The PDK used here is ASAP7 with modified .lib files: the timing, capacitance and power values were changed, while the .lef, .gds and wire RC files are unchanged. All results below are for the modified .lib, and differ from what the original PDK gives.

## src/rtl/uart_rx_if.sv

```systemverilog
// uart_rx_if: receive-side signal bundle between the rx pin, the UART
// receiver and the register-block consumer that acknowledges bytes.
interface uart_rx_if;
  logic       rx;
  logic       go;
  logic [7:0] data;
  logic       dr;
  logic       ferr;

  // Consumer / pin side: drives the serial line and the acknowledge.
  modport master (
    output rx,
    output go,
    input  data,
    input  dr,
    input  ferr
  );

  // Receiver side.
  modport slave (
    input  rx,
    input  go,
    output data,
    output dr,
    output ferr
  );
endinterface

```

## src/rtl/uart_rx.sv

```systemverilog
// uart_rx: 8N1 LSB-first UART receiver with go/acknowledge handshake.
// All state changes on the falling clock edge; reset is synchronous, active-high.
// BIT_TIME = CLK_FREQ / BAUD_RATE must be at least 4.
module uart_rx #(
  parameter int unsigned CLK_FREQ  = 66_000_000,
  parameter int unsigned BAUD_RATE = 9600
) (
  input  logic     clk,
  input  logic     rst,
  uart_rx_if.slave bus
);

  localparam int unsigned BIT_TIME = CLK_FREQ / BAUD_RATE;
  localparam int unsigned HALF     = BIT_TIME / 2;
  localparam logic [31:0] BIT_M1   = 32'(BIT_TIME - 1);
  localparam logic [31:0] HALF_M1  = 32'(HALF - 1);

  typedef enum logic [6:0] {
    IDLE         = 7'b0000001,
    START        = 7'b0000010,
    DATA         = 7'b0000100,
    STOP         = 7'b0001000,
    WAIT_GO_HIGH = 7'b0010000,
    WAIT_GO_LOW  = 7'b0100000,
    WAIT_LINE    = 7'b1000000
  } state_t;

  state_t      state, state_n;
  logic [31:0] bit_time_counter, counter_n;
  logic [2:0]  bit_count, bit_count_n;
  logic [7:0]  shreg, shreg_n;
  logic        dr_q, dr_n;
  logic        ferr_q, ferr_n;
  logic        rx_meta, rxs;

  // Two-flop synchronizer for the asynchronous rx pin; idles high.
  always_ff @(negedge clk) begin
    if (rst) begin
      rx_meta <= 1'b1;
      rxs     <= 1'b1;
    end else begin
      rx_meta <= bus.rx;
      rxs     <= rx_meta;
    end
  end

  // State, counters, shift register and output flags.
  always_ff @(negedge clk) begin
    if (rst) begin
      state            <= IDLE;
      bit_time_counter <= '0;
      bit_count        <= '0;
      shreg            <= '0;
      dr_q             <= 1'b0;
      ferr_q           <= 1'b0;
    end else begin
      state            <= state_n;
      bit_time_counter <= counter_n;
      bit_count        <= bit_count_n;
      shreg            <= shreg_n;
      dr_q             <= dr_n;
      ferr_q           <= ferr_n;
    end
  end

  // Next-state logic: half-bit delay to centre on the start bit, then one
  // full bit time between samples; ferr defaults low so it is a one-cycle strobe.
  always_comb begin
    state_n     = state;
    counter_n   = bit_time_counter;
    bit_count_n = bit_count;
    shreg_n     = shreg;
    dr_n        = dr_q;
    ferr_n      = 1'b0;
    case (state)
      IDLE: begin
        if (!rxs) begin
          counter_n = HALF_M1;
          state_n   = START;
        end
      end
      START: begin
        if (bit_time_counter == '0) begin
          if (!rxs) begin
            counter_n   = BIT_M1;
            bit_count_n = '0;
            state_n     = DATA;
          end else begin
            state_n = IDLE;
          end
        end else begin
          counter_n = bit_time_counter - 32'd1;
        end
      end
      DATA: begin
        if (bit_time_counter == '0) begin
          shreg_n     = {rxs, shreg[7:1]};
          counter_n   = BIT_M1;
          bit_count_n = bit_count + 3'd1;
          if (bit_count == 3'd7) state_n = STOP;
        end else begin
          counter_n = bit_time_counter - 32'd1;
        end
      end
      STOP: begin
        if (bit_time_counter == '0) begin
          if (rxs) begin
            dr_n    = 1'b1;
            state_n = WAIT_GO_HIGH;
          end else begin
            ferr_n  = 1'b1;
            state_n = WAIT_LINE;
          end
        end else begin
          counter_n = bit_time_counter - 32'd1;
        end
      end
      WAIT_GO_HIGH: begin
        if (bus.go) begin
          dr_n    = 1'b0;
          state_n = WAIT_GO_LOW;
        end
      end
      WAIT_GO_LOW: begin
        if (!bus.go) state_n = IDLE;
      end
      WAIT_LINE: begin
        if (rxs) state_n = IDLE;
      end
      default: state_n = IDLE;
    endcase
  end

  assign bus.data = shreg;
  assign bus.dr   = dr_q;
  assign bus.ferr = ferr_q;

endmodule

```

## src/flat_wrapper.sv

```systemverilog
// flat-port wrapper written by rule: the top's interface ports become plain ports
module uart_rx_flat 
#(
  parameter int unsigned CLK_FREQ  = 66_000_000,
  parameter int unsigned BAUD_RATE = 9600
)
  (clk, rst, bus_rx, bus_go, bus_data, bus_dr, bus_ferr);
  uart_rx_if bus_i ();
  input  logic clk;
  input  logic rst;
  input wire logic [$bits(bus_i.rx)-1:0] bus_rx;
  input wire logic [$bits(bus_i.go)-1:0] bus_go;
  output wire logic [$bits(bus_i.data)-1:0] bus_data;
  output wire logic [$bits(bus_i.dr)-1:0] bus_dr;
  output wire logic [$bits(bus_i.ferr)-1:0] bus_ferr;
  assign bus_i.rx = bus_rx;
  assign bus_i.go = bus_go;
  assign bus_data = bus_i.data;
  assign bus_dr = bus_i.dr;
  assign bus_ferr = bus_i.ferr;
  uart_rx #(.CLK_FREQ(CLK_FREQ), .BAUD_RATE(BAUD_RATE)) u_core (.clk(clk), .rst(rst), .bus(bus_i));
endmodule
```

## config.mk

```make
export PLATFORM = asap7
export DESIGN_NAME = uart_rx_flat
export DESIGN_NICKNAME = d
export VERILOG_FILES = /design/src/rtl/uart_rx_if.sv /design/src/rtl/uart_rx.sv /design/src/flat_wrapper.sv
export SDC_FILE = /design/constraint.sdc
export NUM_CORES = 1
export LEC_CHECK = 0
export ABC_AREA = 1
export BUFFER_PORTS_ARGS = -buffer_cell BUFx2_ASAP7_75t_R
export CORE_UTILIZATION = 67
export CORNER = WC
export DETAILED_ROUTE_END_ITERATION = 7
export GPL_TIMING_DRIVEN = 0
export PLACE_DENSITY = 0.91
export REMOVE_ABC_BUFFERS = 1
export SLEW_MARGIN = 20
export SYNTH_ARGS = -nofsm -noshare
export SYNTH_HDL_FRONTEND = slang
export SYNTH_SLANG_ARGS = --single-unit
export WC_NLDM_LIB_FILES = /design/modified/asap7sc7p5t_AO_RVT_SS_nldm_211120.lib /design/modified/asap7sc7p5t_INVBUF_RVT_SS_nldm_220122.lib /design/modified/asap7sc7p5t_OA_RVT_SS_nldm_211120.lib /design/modified/asap7sc7p5t_SIMPLE_RVT_SS_nldm_211120.lib /design/modified/asap7sc7p5t_SEQ_RVT_SS_nldm_220123.lib
```

## constraint.sdc

```tcl
# times in ps, capacitances in fF
create_clock -name clk -period 1292 [get_ports clk]
set_input_delay 0 -clock clk [delete_from_list [all_inputs] [get_ports clk]]
set_output_delay 0 -clock clk [all_outputs]
set_load 5 [all_outputs]
```

## asap7_excerpts/config.mk

```make
# Excerpt of asap7/config.mk
# A value set with ?= is a default, which the design's own settings replace.
export DONT_USE_CELLS          = *x1p*_ASAP7* *xp*_ASAP7*
export DONT_USE_CELLS          += SDF* ICG*
export MIN_ROUTING_LAYER       ?= M2
export MIN_CLK_ROUTING_LAYER   ?= M4
export MAX_ROUTING_LAYER       ?= M7
```

## asap7_excerpts/tech.lef

```lef
# Excerpt of asap7/lef/asap7_tech_1x_201209.lef
LAYER M1
  TYPE ROUTING ;
  DIRECTION VERTICAL ;
  PITCH 0.036 ;
  WIDTH 0.018 ;
END M1
LAYER M2
  TYPE ROUTING ;
  DIRECTION HORIZONTAL ;
  WIDTH 0.018 ;
  PITCH 0.045 0.036 ;
END M2
LAYER M3
  TYPE ROUTING ;
  DIRECTION VERTICAL ;
  PITCH 0.036 ;
  WIDTH 0.018 ;
END M3
LAYER M4
  TYPE ROUTING ;
  DIRECTION HORIZONTAL ;
  PITCH 0.048 ;
  WIDTH 0.024 ;
END M4
LAYER M5
  TYPE ROUTING ;
  DIRECTION VERTICAL ;
  PITCH 0.048 ;
  WIDTH 0.024 ;
END M5
LAYER M6
  TYPE ROUTING ;
  DIRECTION HORIZONTAL ;
  PITCH 0.064 ;
  WIDTH 0.032 ;
END M6
LAYER M7
  TYPE ROUTING ;
  DIRECTION VERTICAL ;
  PITCH 0.064 ;
  WIDTH 0.032 ;
  TYPE ROUTING ;
  DIRECTION VERTICAL ;
END M7
# Excerpt of asap7/lef/asap7sc7p5t_28_R_1x_220121a.lef
SITE asap7sc7p5t
  CLASS CORE ;
  SIZE 0.054 BY 0.270 ;
END asap7sc7p5t
```

## asap7_excerpts/setRC.tcl

```tcl
# Excerpt of asap7/setRC.tcl
# Resistance in kohm and capacitance in fF, per um of wire. Final timing uses extracted values instead.
set_layer_rc -layer M2 -resistance 4.62311E-02 -capacitance 1.84542E-01
set_layer_rc -layer M3 -resistance 3.63251E-02 -capacitance 1.53955E-01
set_layer_rc -layer M4 -resistance 2.03083E-02 -capacitance 1.89434E-01
set_layer_rc -layer M5 -resistance 1.93005E-02 -capacitance 1.71593E-01
set_layer_rc -layer M6 -resistance 1.18619E-02 -capacitance 1.76146E-01
set_layer_rc -layer M7 -resistance 1.25311E-02 -capacitance 1.47030E-01
set_wire_rc -signal -resistance 3.23151E-02 -capacitance 1.73323E-01
set_wire_rc -clock -resistance 5.13971E-02 -capacitance 1.44549E-01
```

## asap7_excerpts/modified/cells.lib

```liberty
/* modified .lib (not the original values) */
/* An excerpt, not the whole library; the values are the modified ones that the flow read. Cells:
   for some kinds of gate, the type with the most total area after synthesis of run 1. The tables
   are samples, cut to their first index points. All files have the units and conditions of the
   first. Other cells, attributes and tables are omitted. */
/* /design/modified/asap7sc7p5t_AO_RVT_SS_nldm_211120.lib (modified) */
library (asap7sc7p5t_AO_RVT_SS_nldm_211120) {
  delay_model : table_lookup;
  capacitive_load_unit (1,ff);
  leakage_power_unit : "1pW";
  time_unit : "1ps";
  voltage_unit : "1V";
  input_threshold_pct_fall : 50;
  input_threshold_pct_rise : 50;
  nom_voltage : 0.63;
  output_threshold_pct_fall : 50;
  output_threshold_pct_rise : 50;
  slew_lower_threshold_pct_fall : 10;
  slew_lower_threshold_pct_rise : 10;
  slew_upper_threshold_pct_fall : 90;
  slew_upper_threshold_pct_rise : 90;
  lu_table_template (delay_template_7x7_x1) {
    variable_1 : input_net_transition;
    variable_2 : total_output_net_capacitance;
  }
  power_lut_template (power_template_7x7_x1) {
    variable_1 : input_transition_time;
    variable_2 : total_output_net_capacitance;
  }
  cell (AOI21x1_ASAP7_75t_R) {
    area : 0.11664;
    leakage_power () {
      value : 976.736;
    }
    pin (Y) {
      direction : output;
      function : "(!A1 * !B) + (!A2 * !B)";
      timing () {
        related_pin : "A1";
        timing_sense : negative_unate;
        timing_type : combinational;
        cell_rise (delay_template_7x7_x1) {
          index_1 ("5, 10");
          index_2 ("0.36, 0.72, 1.44");
          values ( \
            "13.7307, 16.5331, 21.9288", \
            "15.0861, 17.9088, 23.3827" \
          );
        }
      }
      internal_power () {
        related_pin : "B";
        when : "(!A1 * !A2)";
        rise_power (power_template_7x7_x1) {
          index_1 ("5, 10");
          index_2 ("0.36, 0.72");
          values ( \
            "0.128417, 0.12999", \
            "0.126204, 0.127038" \
          );
        }
      }
    }
    pin (A1) {
      direction : input;
      capacitance : 1.03974;
    }
    pin (A2) {
      direction : input;
      capacitance : 0.894206;
    }
    pin (B) {
      direction : input;
      capacitance : 1.07701;
    }
  }
}
/* /design/modified/asap7sc7p5t_INVBUF_RVT_SS_nldm_220122.lib (modified) */
library (asap7sc7p5t_INVBUF_RVT_SS_nldm_211120) {
  lu_table_template (delay_template_7x7_x1) {
    variable_1 : input_net_transition;
    variable_2 : total_output_net_capacitance;
  }
  cell (BUFx12f_ASAP7_75t_R) {
    area : 0.26244;
    leakage_power () {
      value : 4639.31;
    }
    pin (Y) {
      direction : output;
      function : "A";
      timing () {
        related_pin : "A";
        timing_sense : positive_unate;
        timing_type : combinational;
        cell_rise (delay_template_7x7_x1) {
          index_1 ("5, 10");
          index_2 ("5.76, 11.52");
          values ( \
            "41.627, 49.4628", \
            "45.4136, 53.2516" \
          );
        }
      }
    }
    pin (A) {
      direction : input;
      capacitance : 1.67536;
    }
  }
  cell (INVx1_ASAP7_75t_R) {
    area : 0.04374;
    leakage_power () {
      value : 304.078;
    }
    pin (Y) {
      direction : output;
      function : "!A";
      timing () {
        related_pin : "A";
        timing_sense : negative_unate;
        timing_type : combinational;
        cell_rise (delay_template_7x7_x1) {
          index_1 ("5, 10");
          index_2 ("0.72, 1.44");
          values ( \
            "12.7181, 18.7178", \
            "14.983, 21.0241" \
          );
        }
      }
    }
    pin (A) {
      direction : input;
      capacitance : 0.572978;
    }
  }
}
/* /design/modified/asap7sc7p5t_OA_RVT_SS_nldm_211120.lib (modified) */
library (asap7sc7p5t_OA_RVT_SS_nldm_211120) {
  lu_table_template (delay_template_7x7_x1) {
    variable_1 : input_net_transition;
    variable_2 : total_output_net_capacitance;
  }
  cell (OA21x2_ASAP7_75t_R) {
    area : 0.10206;
    leakage_power () {
      value : 2171.24;
    }
    pin (Y) {
      direction : output;
      function : "(A1 * B) + (A2 * B)";
      timing () {
        related_pin : "A1";
        timing_sense : positive_unate;
        timing_type : combinational;
        cell_rise (delay_template_7x7_x1) {
          index_1 ("5, 10");
          index_2 ("1.44, 2.88");
          values ( \
            "53.4492, 63.7191", \
            "56.1593, 66.4433" \
          );
        }
      }
    }
    pin (A1) {
      direction : input;
      capacitance : 0.359104;
    }
    pin (A2) {
      direction : input;
      capacitance : 0.380047;
    }
    pin (B) {
      direction : input;
      capacitance : 0.372126;
    }
  }
}
/* /design/modified/asap7sc7p5t_SIMPLE_RVT_SS_nldm_211120.lib (modified) */
library (asap7sc7p5t_SIMPLE_RVT_SS_nldm_211120) {
  lu_table_template (delay_template_7x7_x1) {
    variable_1 : input_net_transition;
    variable_2 : total_output_net_capacitance;
  }
  power_lut_template (power_template_7x7_x1) {
    variable_1 : input_transition_time;
    variable_2 : total_output_net_capacitance;
  }
  cell (AND2x2_ASAP7_75t_R) {
    area : 0.08748;
    leakage_power () {
      value : 1829.35;
    }
    pin (Y) {
      direction : output;
      function : "(A * B)";
      timing () {
        related_pin : "A";
        timing_sense : positive_unate;
        timing_type : combinational;
        cell_rise (delay_template_7x7_x1) {
          index_1 ("5, 10, 20");
          index_2 ("1.44, 2.88, 5.76");
          values ( \
            "43.914, 52.7192, 68.2279", \
            "46.1269, 54.9278, 70.4473", \
            "50.1923, 58.9657, 74.4804" \
          );
        }
      }
    }
    pin (A) {
      direction : input;
      capacitance : 0.469871;
    }
    pin (B) {
      direction : input;
      capacitance : 0.514907;
    }
  }
  cell (NAND2x1_ASAP7_75t_R) {
    area : 0.08748;
    leakage_power () {
      value : 540.547;
    }
    pin (Y) {
      direction : output;
      function : "(!A) + (!B)";
      timing () {
        related_pin : "A";
        timing_sense : negative_unate;
        timing_type : combinational;
        cell_rise (delay_template_7x7_x1) {
          index_1 ("5, 10, 20");
          index_2 ("0.72, 1.44");
          values ( \
            "26.2674, 34.5964", \
            "29.1527, 37.5532", \
            "35.3606, 43.7102" \
          );
        }
      }
    }
    pin (A) {
      direction : input;
      capacitance : 0.693674;
    }
    pin (B) {
      direction : input;
      capacitance : 0.693333;
    }
  }
  cell (NOR2x1_ASAP7_75t_R) {
    area : 0.08748;
    leakage_power () {
      value : 865.619;
    }
    pin (Y) {
      direction : output;
      function : "(!A * !B)";
      timing () {
        related_pin : "A";
        timing_sense : negative_unate;
        timing_type : combinational;
        cell_rise (delay_template_7x7_x1) {
          index_1 ("5, 10");
          index_2 ("0.72, 1.44, 2.88");
          values ( \
            "17.7098, 23.6154, 35.2977", \
            "19.7825, 25.732, 37.4623" \
          );
        }
      }
      internal_power () {
        related_pin : "B";
        rise_power (power_template_7x7_x1) {
          index_1 ("5, 10");
          index_2 ("0.72, 1.44, 2.88");
          values ( \
            "0.139669, 0.141702, 0.142818", \
            "0.135924, 0.138363, 0.140402" \
          );
        }
      }
    }
    pin (A) {
      direction : input;
      capacitance : 0.799174;
    }
    pin (B) {
      direction : input;
      capacitance : 0.812306;
    }
  }
  cell (OR4x1_ASAP7_75t_R) {
    area : 0.10206;
    leakage_power () {
      value : 898.667;
    }
    pin (Y) {
      direction : output;
      function : "(A) + (B) + (C) + (D)";
      timing () {
        related_pin : "A";
        timing_sense : positive_unate;
        timing_type : combinational;
        cell_rise (delay_template_7x7_x1) {
          index_1 ("5, 10");
          index_2 ("0.72, 1.44");
          values ( \
            "34.2198, 42.8821", \
            "37.5463, 46.2103" \
          );
        }
      }
    }
    pin (A) {
      direction : input;
      capacitance : 0.570608;
    }
    pin (B) {
      direction : input;
      capacitance : 0.525176;
    }
    pin (C) {
      direction : input;
      capacitance : 0.521029;
    }
    pin (D) {
      direction : input;
      capacitance : 0.540694;
    }
  }
  cell (XNOR2x2_ASAP7_75t_R) {
    area : 0.16038;
    leakage_power () {
      value : 1541.58;
    }
    pin (Y) {
      direction : output;
      function : "(A * B) + (!A * !B)";
      timing () {
        related_pin : "A";
        timing_sense : positive_unate;
        timing_type : combinational;
        when : "B";
        cell_rise (delay_template_7x7_x1) {
          index_1 ("5, 10");
          index_2 ("1.44, 2.88, 5.76");
          values ( \
            "50.5947, 59.9319, 76.0651", \
            "52.6944, 62.0349, 78.1697" \
          );
        }
      }
    }
    pin (A) {
      direction : input;
      capacitance : 0.685665;
    }
    pin (B) {
      direction : input;
      capacitance : 0.652681;
    }
  }
}
/* /design/modified/asap7sc7p5t_SEQ_RVT_SS_nldm_220123.lib (modified) */
library (asap7sc7p5t_SEQ_RVT_SS_nldm_220123) {
  lu_table_template (delay_template_7x7) {
    variable_1 : input_net_transition;
    variable_2 : total_output_net_capacitance;
  }
  power_lut_template (passive_power_template_7x1) {
    variable_1 : input_transition_time;
  }
  cell (DFFLQNx1_ASAP7_75t_R) {
    area : 0.2916;
    leakage_power () {
      value : 2329.7;
    }
    pin (QN) {
      direction : output;
      function : "IQN";
      timing () {
        related_pin : "CLK";
        timing_sense : non_unate;
        timing_type : falling_edge;
        cell_rise (delay_template_7x7) {
          index_1 ("5, 10, 20");
          index_2 ("0.72, 1.44, 2.88");
          values ( \
            "104.654, 116.43, 135.507", \
            "107.194, 118.97, 138.045", \
            "112.295, 124.107, 143.175" \
          );
        }
      }
    }
    pin (CLK) {
      direction : input;
      capacitance : 0.377892;
      internal_power () {
        when : "(!D * !QN)";
        rise_power (passive_power_template_7x1) {
          index_1 ("5, 10, 20");
          values ( \
            "0.282036, 0.280601, 0.278165" \
          );
        }
      }
    }
    pin (D) {
      direction : input;
      capacitance : 0.435066;
    }
    ff (IQN,IQNN) {
      clocked_on : "!CLK";
      next_state : "!D";
    }
  }
}
```

The following results are with the modified .lib, not the original.
### Cells and area after synthesis of run 1, for the excerpt's cell types

Cells by type
* DFFLQNx1: number 54, total area 15.746 um^2
* AOI21x1: number 67, total area 7.815 um^2
* NOR2x1: number 82, total area 7.173 um^2
* NAND2x1: number 60, total area 5.249 um^2
* INVx1: number 84, total area 3.674 um^2
* BUFx12f: number 6, total area 1.575 um^2
* AND2x2: number 8, total area 0.700 um^2
* OA21x2: number 6, total area 0.612 um^2
* XNOR2x2: number 3, total area 0.481 um^2
* OR4x1: number 1, total area 0.102 um^2
* other types (16): number 104, total area 12.903 um^2
* total: number 475, total area 56.031 um^2

The following results are with the modified .lib, not the original.
==> results, run 1 <==
- The startpoint type of the worst setup path is a flop.
- In this run the count of I/O pins placed on the die edge is 14.
- The worst setup path endpoint is bus_data[6].
- The net switching component of the power is 0.1218 mW.
- In the synthesized netlist, the number of instances is 475.
- The post-route DRC violation count is 0.
- The number of nets in the layout is 497.
- TritonCTS built the clock tree.
- The capture point of the worst reg-to-reg path is u_core.bit_time_counter[26].
- For this run, the total global-route usage over all layers was measured as 8.884%.
- The routed layout has 3594 vias.
- The number of placed instances, taps included, is 552.
- The worst-case hold slack is 128.7 ps.
- Dividing the detail-routed wire length by the instance count gives 1.513 microns.
- The floorplan has 33 rows.
- After synthesis the netlist holds a flip-flop and latch count of 54.
- The total congestion overflow after global routing is 0.
- For this design the static power due to leakage is 430.1 nW.
- The number of H-tree levels is 2.
- For this configuration, the core starts out at a cell density of 69.32%.
- Tracing the worst setup path back leads to its startpoint at u_core.bus.data[6].
- At the end of routability-driven placement, the weighted congestion stood at 0.5500.
- In the layout the commonest cells are INVx1, NOR2x1, AOI21x1.
- The share of power burned in registers is 22.5%.
- Entering global routing, the biggest net connects 20 pins.
- In this run the clock root is driven by a BUFx2.
- Combinational cells account for 70.2% of the total power.
- The xor-xnor portion of the synthesized cell area is 1.717%.
- The max-slew violation count was 0.
- The count of yosys warnings during synthesis is 1.
- The clock insertion delay at the later pin of the skew report is 188 ps.
- The die is 11.14 microns tall.
- Yosys attributes the largest share of cell area to DFFLQNx1, AOI21x1, NOR2x1, NAND2x1, INVx1.
- The setup path with the least slack is of type reg -> out.
- In this run the critical register-to-register path is launched from u_core.bit_time_counter[1].
- The data arrival at the endpoint of the critical path is 1157 ps.
- The measured slew at the worst slew-check pin is 236.6 ps.
- STA classifies the critical path endpoint as a primary output.
- Excluding fillers, the count of instances in the completed layout stands at 560.
- The number of buffers added to fix hold violations after cts is 0.
- Setup repair after global routing left no endpoint under its margin.
- The first TritonRoute pass finished after 3 iterations.
- The synthesized design spends more area on one cell type than any other, namely DFFLQNx1.
- From synthesis to final layout, the design area changed by 5.933%.
- The worst pin sits at a relative slew slack of 26.06%.
- The area fraction in compound gates after synthesis is 22.85%.
- The number of buffers between clock root and the deepest sink is 2.
- Cells fill 73.43% of the core in the end.
- The horizontal die dimension is 11.14 microns.
- In this run the post-CTS setup repair buffer count came out at 0.
- The first global-routing pass estimated 1.479 mm of wire.
- The adder and majority gate portion of the synthesized area is 0%.
- The final design instance area without fill is 59.36 sq um.
- After detailed placement, the total cell area comes to 58.50 sq um.
- After detailed routing, the wire length on M2 is 313 microns.
- In this run the register-to-register setup slack is 149 ps.
- The length of routed M3 wiring is 458 microns.
- The overall power consumption is 0.2125 mW.
- The final number of hold-violating endpoints is 0.
- The worst-path maximum fanout is 3.
- Buffers placed on the I/O ports in this run total 13.
- The number of logic stages on the critical path including buffering is 2.
- The clock network fraction of design power is 7.3%.
- The min-delay analysis places its worst path in the category reg -> reg.
- The endpoint required time on the critical path is 1292 ps.
- The accumulated negative setup slack is 0 ps.
- In the detailed route, the total length drawn on M4 is 61 microns.
- The flow ran to the end, and the final reports show no timing, DRC or antenna violations.
- The highest cell delay on the worst timing path is 198 ps.
- The number of failing setup endpoints in the final timing report is 0.
- The number of buffers and inverters on the critical path is 2.
- The core area is 80.83 sq um.
- The average cell area after synthesis is 0.1180 sq um.
- The library cell contributing the largest single delay on the critical path is DFFLQNx1.
- Dividing total power by cell area gives a power density of 3581 nW/um^2.
- The net switching fraction of the power is 57.32%.
- The internal power consumption is 0.09027 mW.
- The via count of the first global-routing pass came to 3486.
- The diode insertion count for antenna repair is 0.
- The count of nets left with antenna violations after detail routing is 0.
- Counting the buffers created by CTS gives 5.
- The worst vdd rail ir drop is 1351 uV.
- The largest family of logic cells by synthesized area is simple AND/OR/NAND/NOR gates.
- The minimum setup slack after placement is 200.2 ps.
- Synthesis instantiated 26 different standard cells from the library.
- Using the TritonRoute via totals, the vias-per-cell ratio works out to 6.418.
- The cell family contributing the most delay on the critical path is flip-flops.
- The sum of routed wire length over all layers is 847 microns.
- The basic-gate share of the synthesized area counting and, or, nand and nor cells is 35.73%.
- Clock tree synthesis found a total of 54 sinks.
- Clock-pin slew was measured on the worst setup and hold paths at 118 ps.
- The sequential-to-total area share from yosys stat is 28.10%.
- The floorplan step defined a die boundary enclosing 124.2 sq um.
- The number of violations reported at the end of detailed-routing iteration 0 is 33.
- The cell area after synthesis is 56.03 sq um.
- Measured in cells, the most critical reg-to-reg path has a length of 14.
- The HPWL after detailed placement is 672 microns.
- Of the cells placed in the final design, the portion with a size suffix greater than 1 is 16.19%.
- The number of resized instances in the post-cts repair step is 0.
- For the final database, setup skew stands at 20.18 ps.
- The worst path meets setup with 135.4 ps of slack.
- Max-cap violations in this run came to 0.
- The top cell type's share of synthesized area is 28.10%.
- The critical path goes through INVx1 -> BUFx2.
- The leading cell type in the layout, fill and taps excluded is INVx1.
- Along the worst hold path, the cell count comes to 1.
-- worst min-delay path by stage --
stage                       startpoint            endpoint
floorplan           u_core.bus.data[0]  u_core.bus.data[0]
finish              u_core.bus.data[0]  u_core.bus.data[0]
global placement    u_core.bus.data[0]  u_core.bus.data[0]
global route        u_core.bus.data[0]  u_core.bus.data[0]
detailed placement  u_core.bus.data[0]  u_core.bus.data[0]
CTS                 u_core.bus.data[0]  u_core.bus.data[0]
-- sequential cells by signal, indices dropped and copies added (netlist names) --
signal                   count
u_core.rxs                   1
u_core.rx_meta               1
u_core.bit_count             3
u_core.bus.dr                1
u_core.state                 7
u_core.bit_time_counter     32
u_core.bus.ferr              1
u_core.bus.data              8
-- cell usage after synthesis (all sizes together) --
cell type  number
OR4             1
DFFLQN         54
NAND2          70
AOI211          6
AND3            3
AO21           29
NAND3           9
OAI22           3
AND2            8
OA21            6
XOR2            3
XNOR2           3
OAI21           3
AOI21          67
AND4            1
NOR3           13
NOR2           91
BUF            14
INV            91
-- cell type report --
| type | instances | area, sq um |
|---|---|---|
| tap | 66 | 1.925 |
| fill | 417 | 21.48 |
| multi-input combinational | 316 | 33.78 |
| sequential | 54 | 15.75 |
| clock inverter | 3 | 0.4957 |
| inverter | 91 | 4.126 |
| clock buffer | 5 | 0.3645 |
| timing repair buffer | 25 | 2.916 |
-- metal layers --
layer / part of all wire (%) / global-route usage [%] / vias to the layer above
M1: - / - / 1507
M7: 0 / 0 / -
M6: 0 / 0 / 0
M3: 54 / 19.89 / 154
M4: 7.2 / 1.372 / 17
M5: 1.5 / 1.594 / 0
M2: 37 / 19.62 / 1916
-- power by group through the flow --
stage	clock [mW]	sequential, mW	combinational, mW
2_1_floorplan	0	0.0475	0.129
3_3_place_gp	0	0.0480	0.143
3_5_place_dp	0	0.0482	0.148
4_1_cts	0.0156	0.0479	0.149
5_1_grt	0.0166	0.0485	0.158
6_report	0.0154	0.0479	0.149
-- kinds of logic (layout without fill, tap and decap cells) --
logic type,after synthesis,count (layout)
xor gates and xnor gates,6,6
DFF,54,54
and+or+nand+nor,196,196
buffers and inverters,105,124
AOI/OAI and AO/OA,114,114
Note: power is estimated with default switching activity, not from simulation.
==> run 2: changes to the inputs <==
--- a/config.mk
+++ b/config.mk
@@ -11,7 +11,7 @@
 export CORNER = WC
 export DETAILED_ROUTE_END_ITERATION = 7
 export GPL_TIMING_DRIVEN = 0
-export PLACE_DENSITY = 0.91
+export PLACE_DENSITY = 0.9
 export REMOVE_ABC_BUFFERS = 1
 export SLEW_MARGIN = 20
 export SYNTH_ARGS = -nofsm -noshare
The following results are with the modified .lib, not the original.
==> results, run 2 (synthesis results as in run 1) <==
- Outcome: complete, no violations (unchanged).
- The depth of the worst register-to-register path is 14 (unchanged).
- The layout cell share with drive strength beyond 1 is 16.19% (unchanged).
- The starting utilization of the core area is 69.32% (unchanged).
- The worst min-delay path category was reg -> reg (unchanged).
- The top layer used by detailed routing is M5 (unchanged).
- The minimum setup slack after placement is 184.8 ps (was 200.2 ps).
- The port buffer count is 13 (unchanged).
- The sum of routed wire length over all layers was 863 microns (was 847 microns).
- Commonest cells after routing, fill and taps aside: INVx1, NOR2x1, AOI21x1 (unchanged).
- The number of violations reported at the end of detailed-routing iteration 0 came to 40 (was 33).
- The vias after detailed routing was 3693 (was 3594).
- The leading cell type in the layout, fill and taps excluded is INVx1 (unchanged).
- The area growth from synthesis to layout was 5.829% (was 5.933%).
- The worst setup path endpoint is u_core.bit_time_counter[26] (was bus_data[6]).
- Setup repair after global routing missed its margin: no (unchanged).
- The launch point of the worst reg-to-reg path is u_core.bit_time_counter[1] (unchanged).
- The worst vdd rail ir drop was 1420 uV (was 1351 uV).
- The clock root buffer master is BUFx2 (unchanged).
- The number of resized instances in the post-cts repair step is 0 (unchanged).
- The startpoint type of the worst setup path was a flop (unchanged).
- The via count of the first global-routing pass was 3515 (was 3486).
- The clock insertion delay at the later pin of the skew report was 192 ps (was 188 ps).
- The routed wirelength normalized by instance count is 1.541 microns (was 1.513 microns).
- The total clock buffers created by CTS came to 5 (unchanged).
- The final number of hold-violating endpoints is 0 (unchanged).
- The number of buffers between clock root and the deepest sink is 2 (unchanged).
- The die height was 11.14 microns (unchanged).
- The boundary pin count is 14 (unchanged).
- The detailed-routed wire length on M4 came to 58 microns (was 61 microns).
- The capture point of the worst reg-to-reg path is u_core.bit_time_counter[26] (unchanged).
- The via density per instance is 6.595 (was 6.418).
- The total congestion overflow after global routing is 0 (unchanged).
- The core area is 80.83 sq um (unchanged).
- The number of flip-flops under the largest register name is 32 (unchanged).
- The detailed-routing iteration count for the pre-antenna-repair pass was 3 (unchanged).
- The overall power consumption is 0.2137 mW (was 0.2125 mW).
- The worst clock skew on the final layout is 22.11 ps (was 20.18 ps).
- The clock input transition at the sequential cells of the worst setup and hold paths is 124 ps (was 118 ps).
- The number of buffers added to fix hold violations after cts came to 0 (unchanged).
- The post-layout worst setup margin is 127.0 ps (was 135.4 ps).
- The worst setup path startpoint was u_core.bit_time_counter[1] (was u_core.bus.data[6]).
- The endpoint required time on the critical path is 2096 ps (was 1292 ps).
- The relative slew slack is 23.54% (was 26.06%).
- The count of nets left with antenna violations after detail routing is 0 (unchanged).
- The maximum number of pins on one net before global-route repair is 20 (unchanged).
- The HPWL after detailed placement is 675.7 microns (was 672 microns).
- The post-route fraction of the period consumed by the critical path is 90.17%.
- The number of failing setup endpoints in the final timing report is 0 (unchanged).
- The diode insertion count for antenna repair is 0 (unchanged).
- The kind of critical path is reg -> reg (was reg -> out).
- The number of H-tree levels is 2 (unchanged).
- The row count is 33 (unchanged).
- The data arrival at the endpoint of the critical path was 1969 ps (was 1157 ps).
- The overall track demand over capacity in global routing was 9.134% (was 8.884%).
- The static leakage is 428.9 nW (was 430.1 nW).
- The routed length on M2 came to 330 microns (was 313 microns).
- The power density normalized to cell area is 3604 nW/um^2 (was 3581 nW/um^2).
- The clock sink total was 54 (unchanged).
- The die footprint is 124.2 sq um (unchanged).
- The number of nets in the layout is 497 (unchanged).
- The post-route DRC violation count is 0 (unchanged).
- The first-pass GRT wire length is 1.506 mm (was 1.479 mm).
- The final RePlAce weighted congestion is 0.5566 (was 0.5500).
- The CTS tree was built (unchanged).
- The number of max-cap violations is 0 (unchanged).
- The source of the worst hold timing path is u_core.bus.data[0] (unchanged).
- The horizontal die dimension came to 11.14 microns (unchanged).
- The setup slack on the worst flop-to-flop path came to 127 ps (was 149 ps).
- The length of routed M3 wiring came to 462 microns (was 458 microns).
- The worst-case hold slack is 128.2 ps (was 128.7 ps).
- The worst-path maximum fanout is 7 (was 3).
- The kind of capture point of the worst setup path is a flop (was primary output).
- The number of standard cells in the layout, taps in and fillers out was 560 (unchanged).
- The measured slew at the worst slew-check pin came to 244.7 ps (was 236.6 ps).
- The worst path needs 1165 ps of the cycle, external delays included.
- The max-slew violation count came to 0 (unchanged).
- The count of placed standard cells including taps is 552 (unchanged).
- The top register by number of flip-flops is u_core.bit_time_counter (unchanged).
- Derived from the worst setup path, the maximum achievable clock frequency is 858.4 MHz.
- The number of post-CTS setup repair buffers is 0 (unchanged).
## run 2: worst min path at each step
stage	endpoint	slack (ps)	depth (start not counted)
floorplan	u_core.bus.data[0]	130	1
global placement	u_core.bus.data[0]	133	1
detailed placement	u_core.bus.data[0]	135	1
CTS	u_core.bus.data[0]	130	1
global route	u_core.bus.data[0]	136	1
finish	u_core.bus.data[0]	128	1
## run 2: worst max-delay path: stages (launching register included)
cell	delay (ps)
DFFLQNx1	216
NAND2x2	66
NOR2x1	60
NAND2x2	98
NOR3x2	72
INVx3	29
NOR2x2	33
AOI21x1	52
BUFx3	99
BUFx4f	90
BUFx4f	86
BUFx4f	79
AOI21x1	24
INVx2	72
NOR3x1	49
## run 2: final cells by class
cell class / count / area [sq um]
Multi-Input combinational cell: 316 / 33.78
Fill cell: 393 / 21.53
Sequential cell: 54 / 15.75
Inverter: 91 / 4.126
Timing Repair Buffer: 25 / 2.858
Tap cell: 66 / 1.925
Clock inverter: 3 / 0.4957
Clock buffer: 5 / 0.3645
## run 2: power by group
group | internal [mW] | switching (mW) | leakage (nW)
sequential | 0.0419 | 0.00593 | 104
clock | 0.00283 | 0.0128 | 3.96
combinational | 0.0455 | 0.104 | 321
total | 0.0902 | 0.123 | 429
## run 2: per-layer routing
metal / up-vias / GRT usage, %
M1: 1506 / -
M2: 2024 / 20.24
M3: 142 / 20.17
M4: 21 / 1.829
M5: 0 / 1.526
M6: 0 / 0
M7: - / 0
## run 2: per-stage QoR
step	utilization, %	setup TNS, ps	area [sq um]
6_report	73.36	0	59.30
5_1_grt	73.36	0	59.30
4_1_cts	73.36	0	59.30
3_5_place_dp	72.29	0	58.44
3_3_place_gp	69.93	-143.2	56.53
2_1_floorplan	-	0	53.65
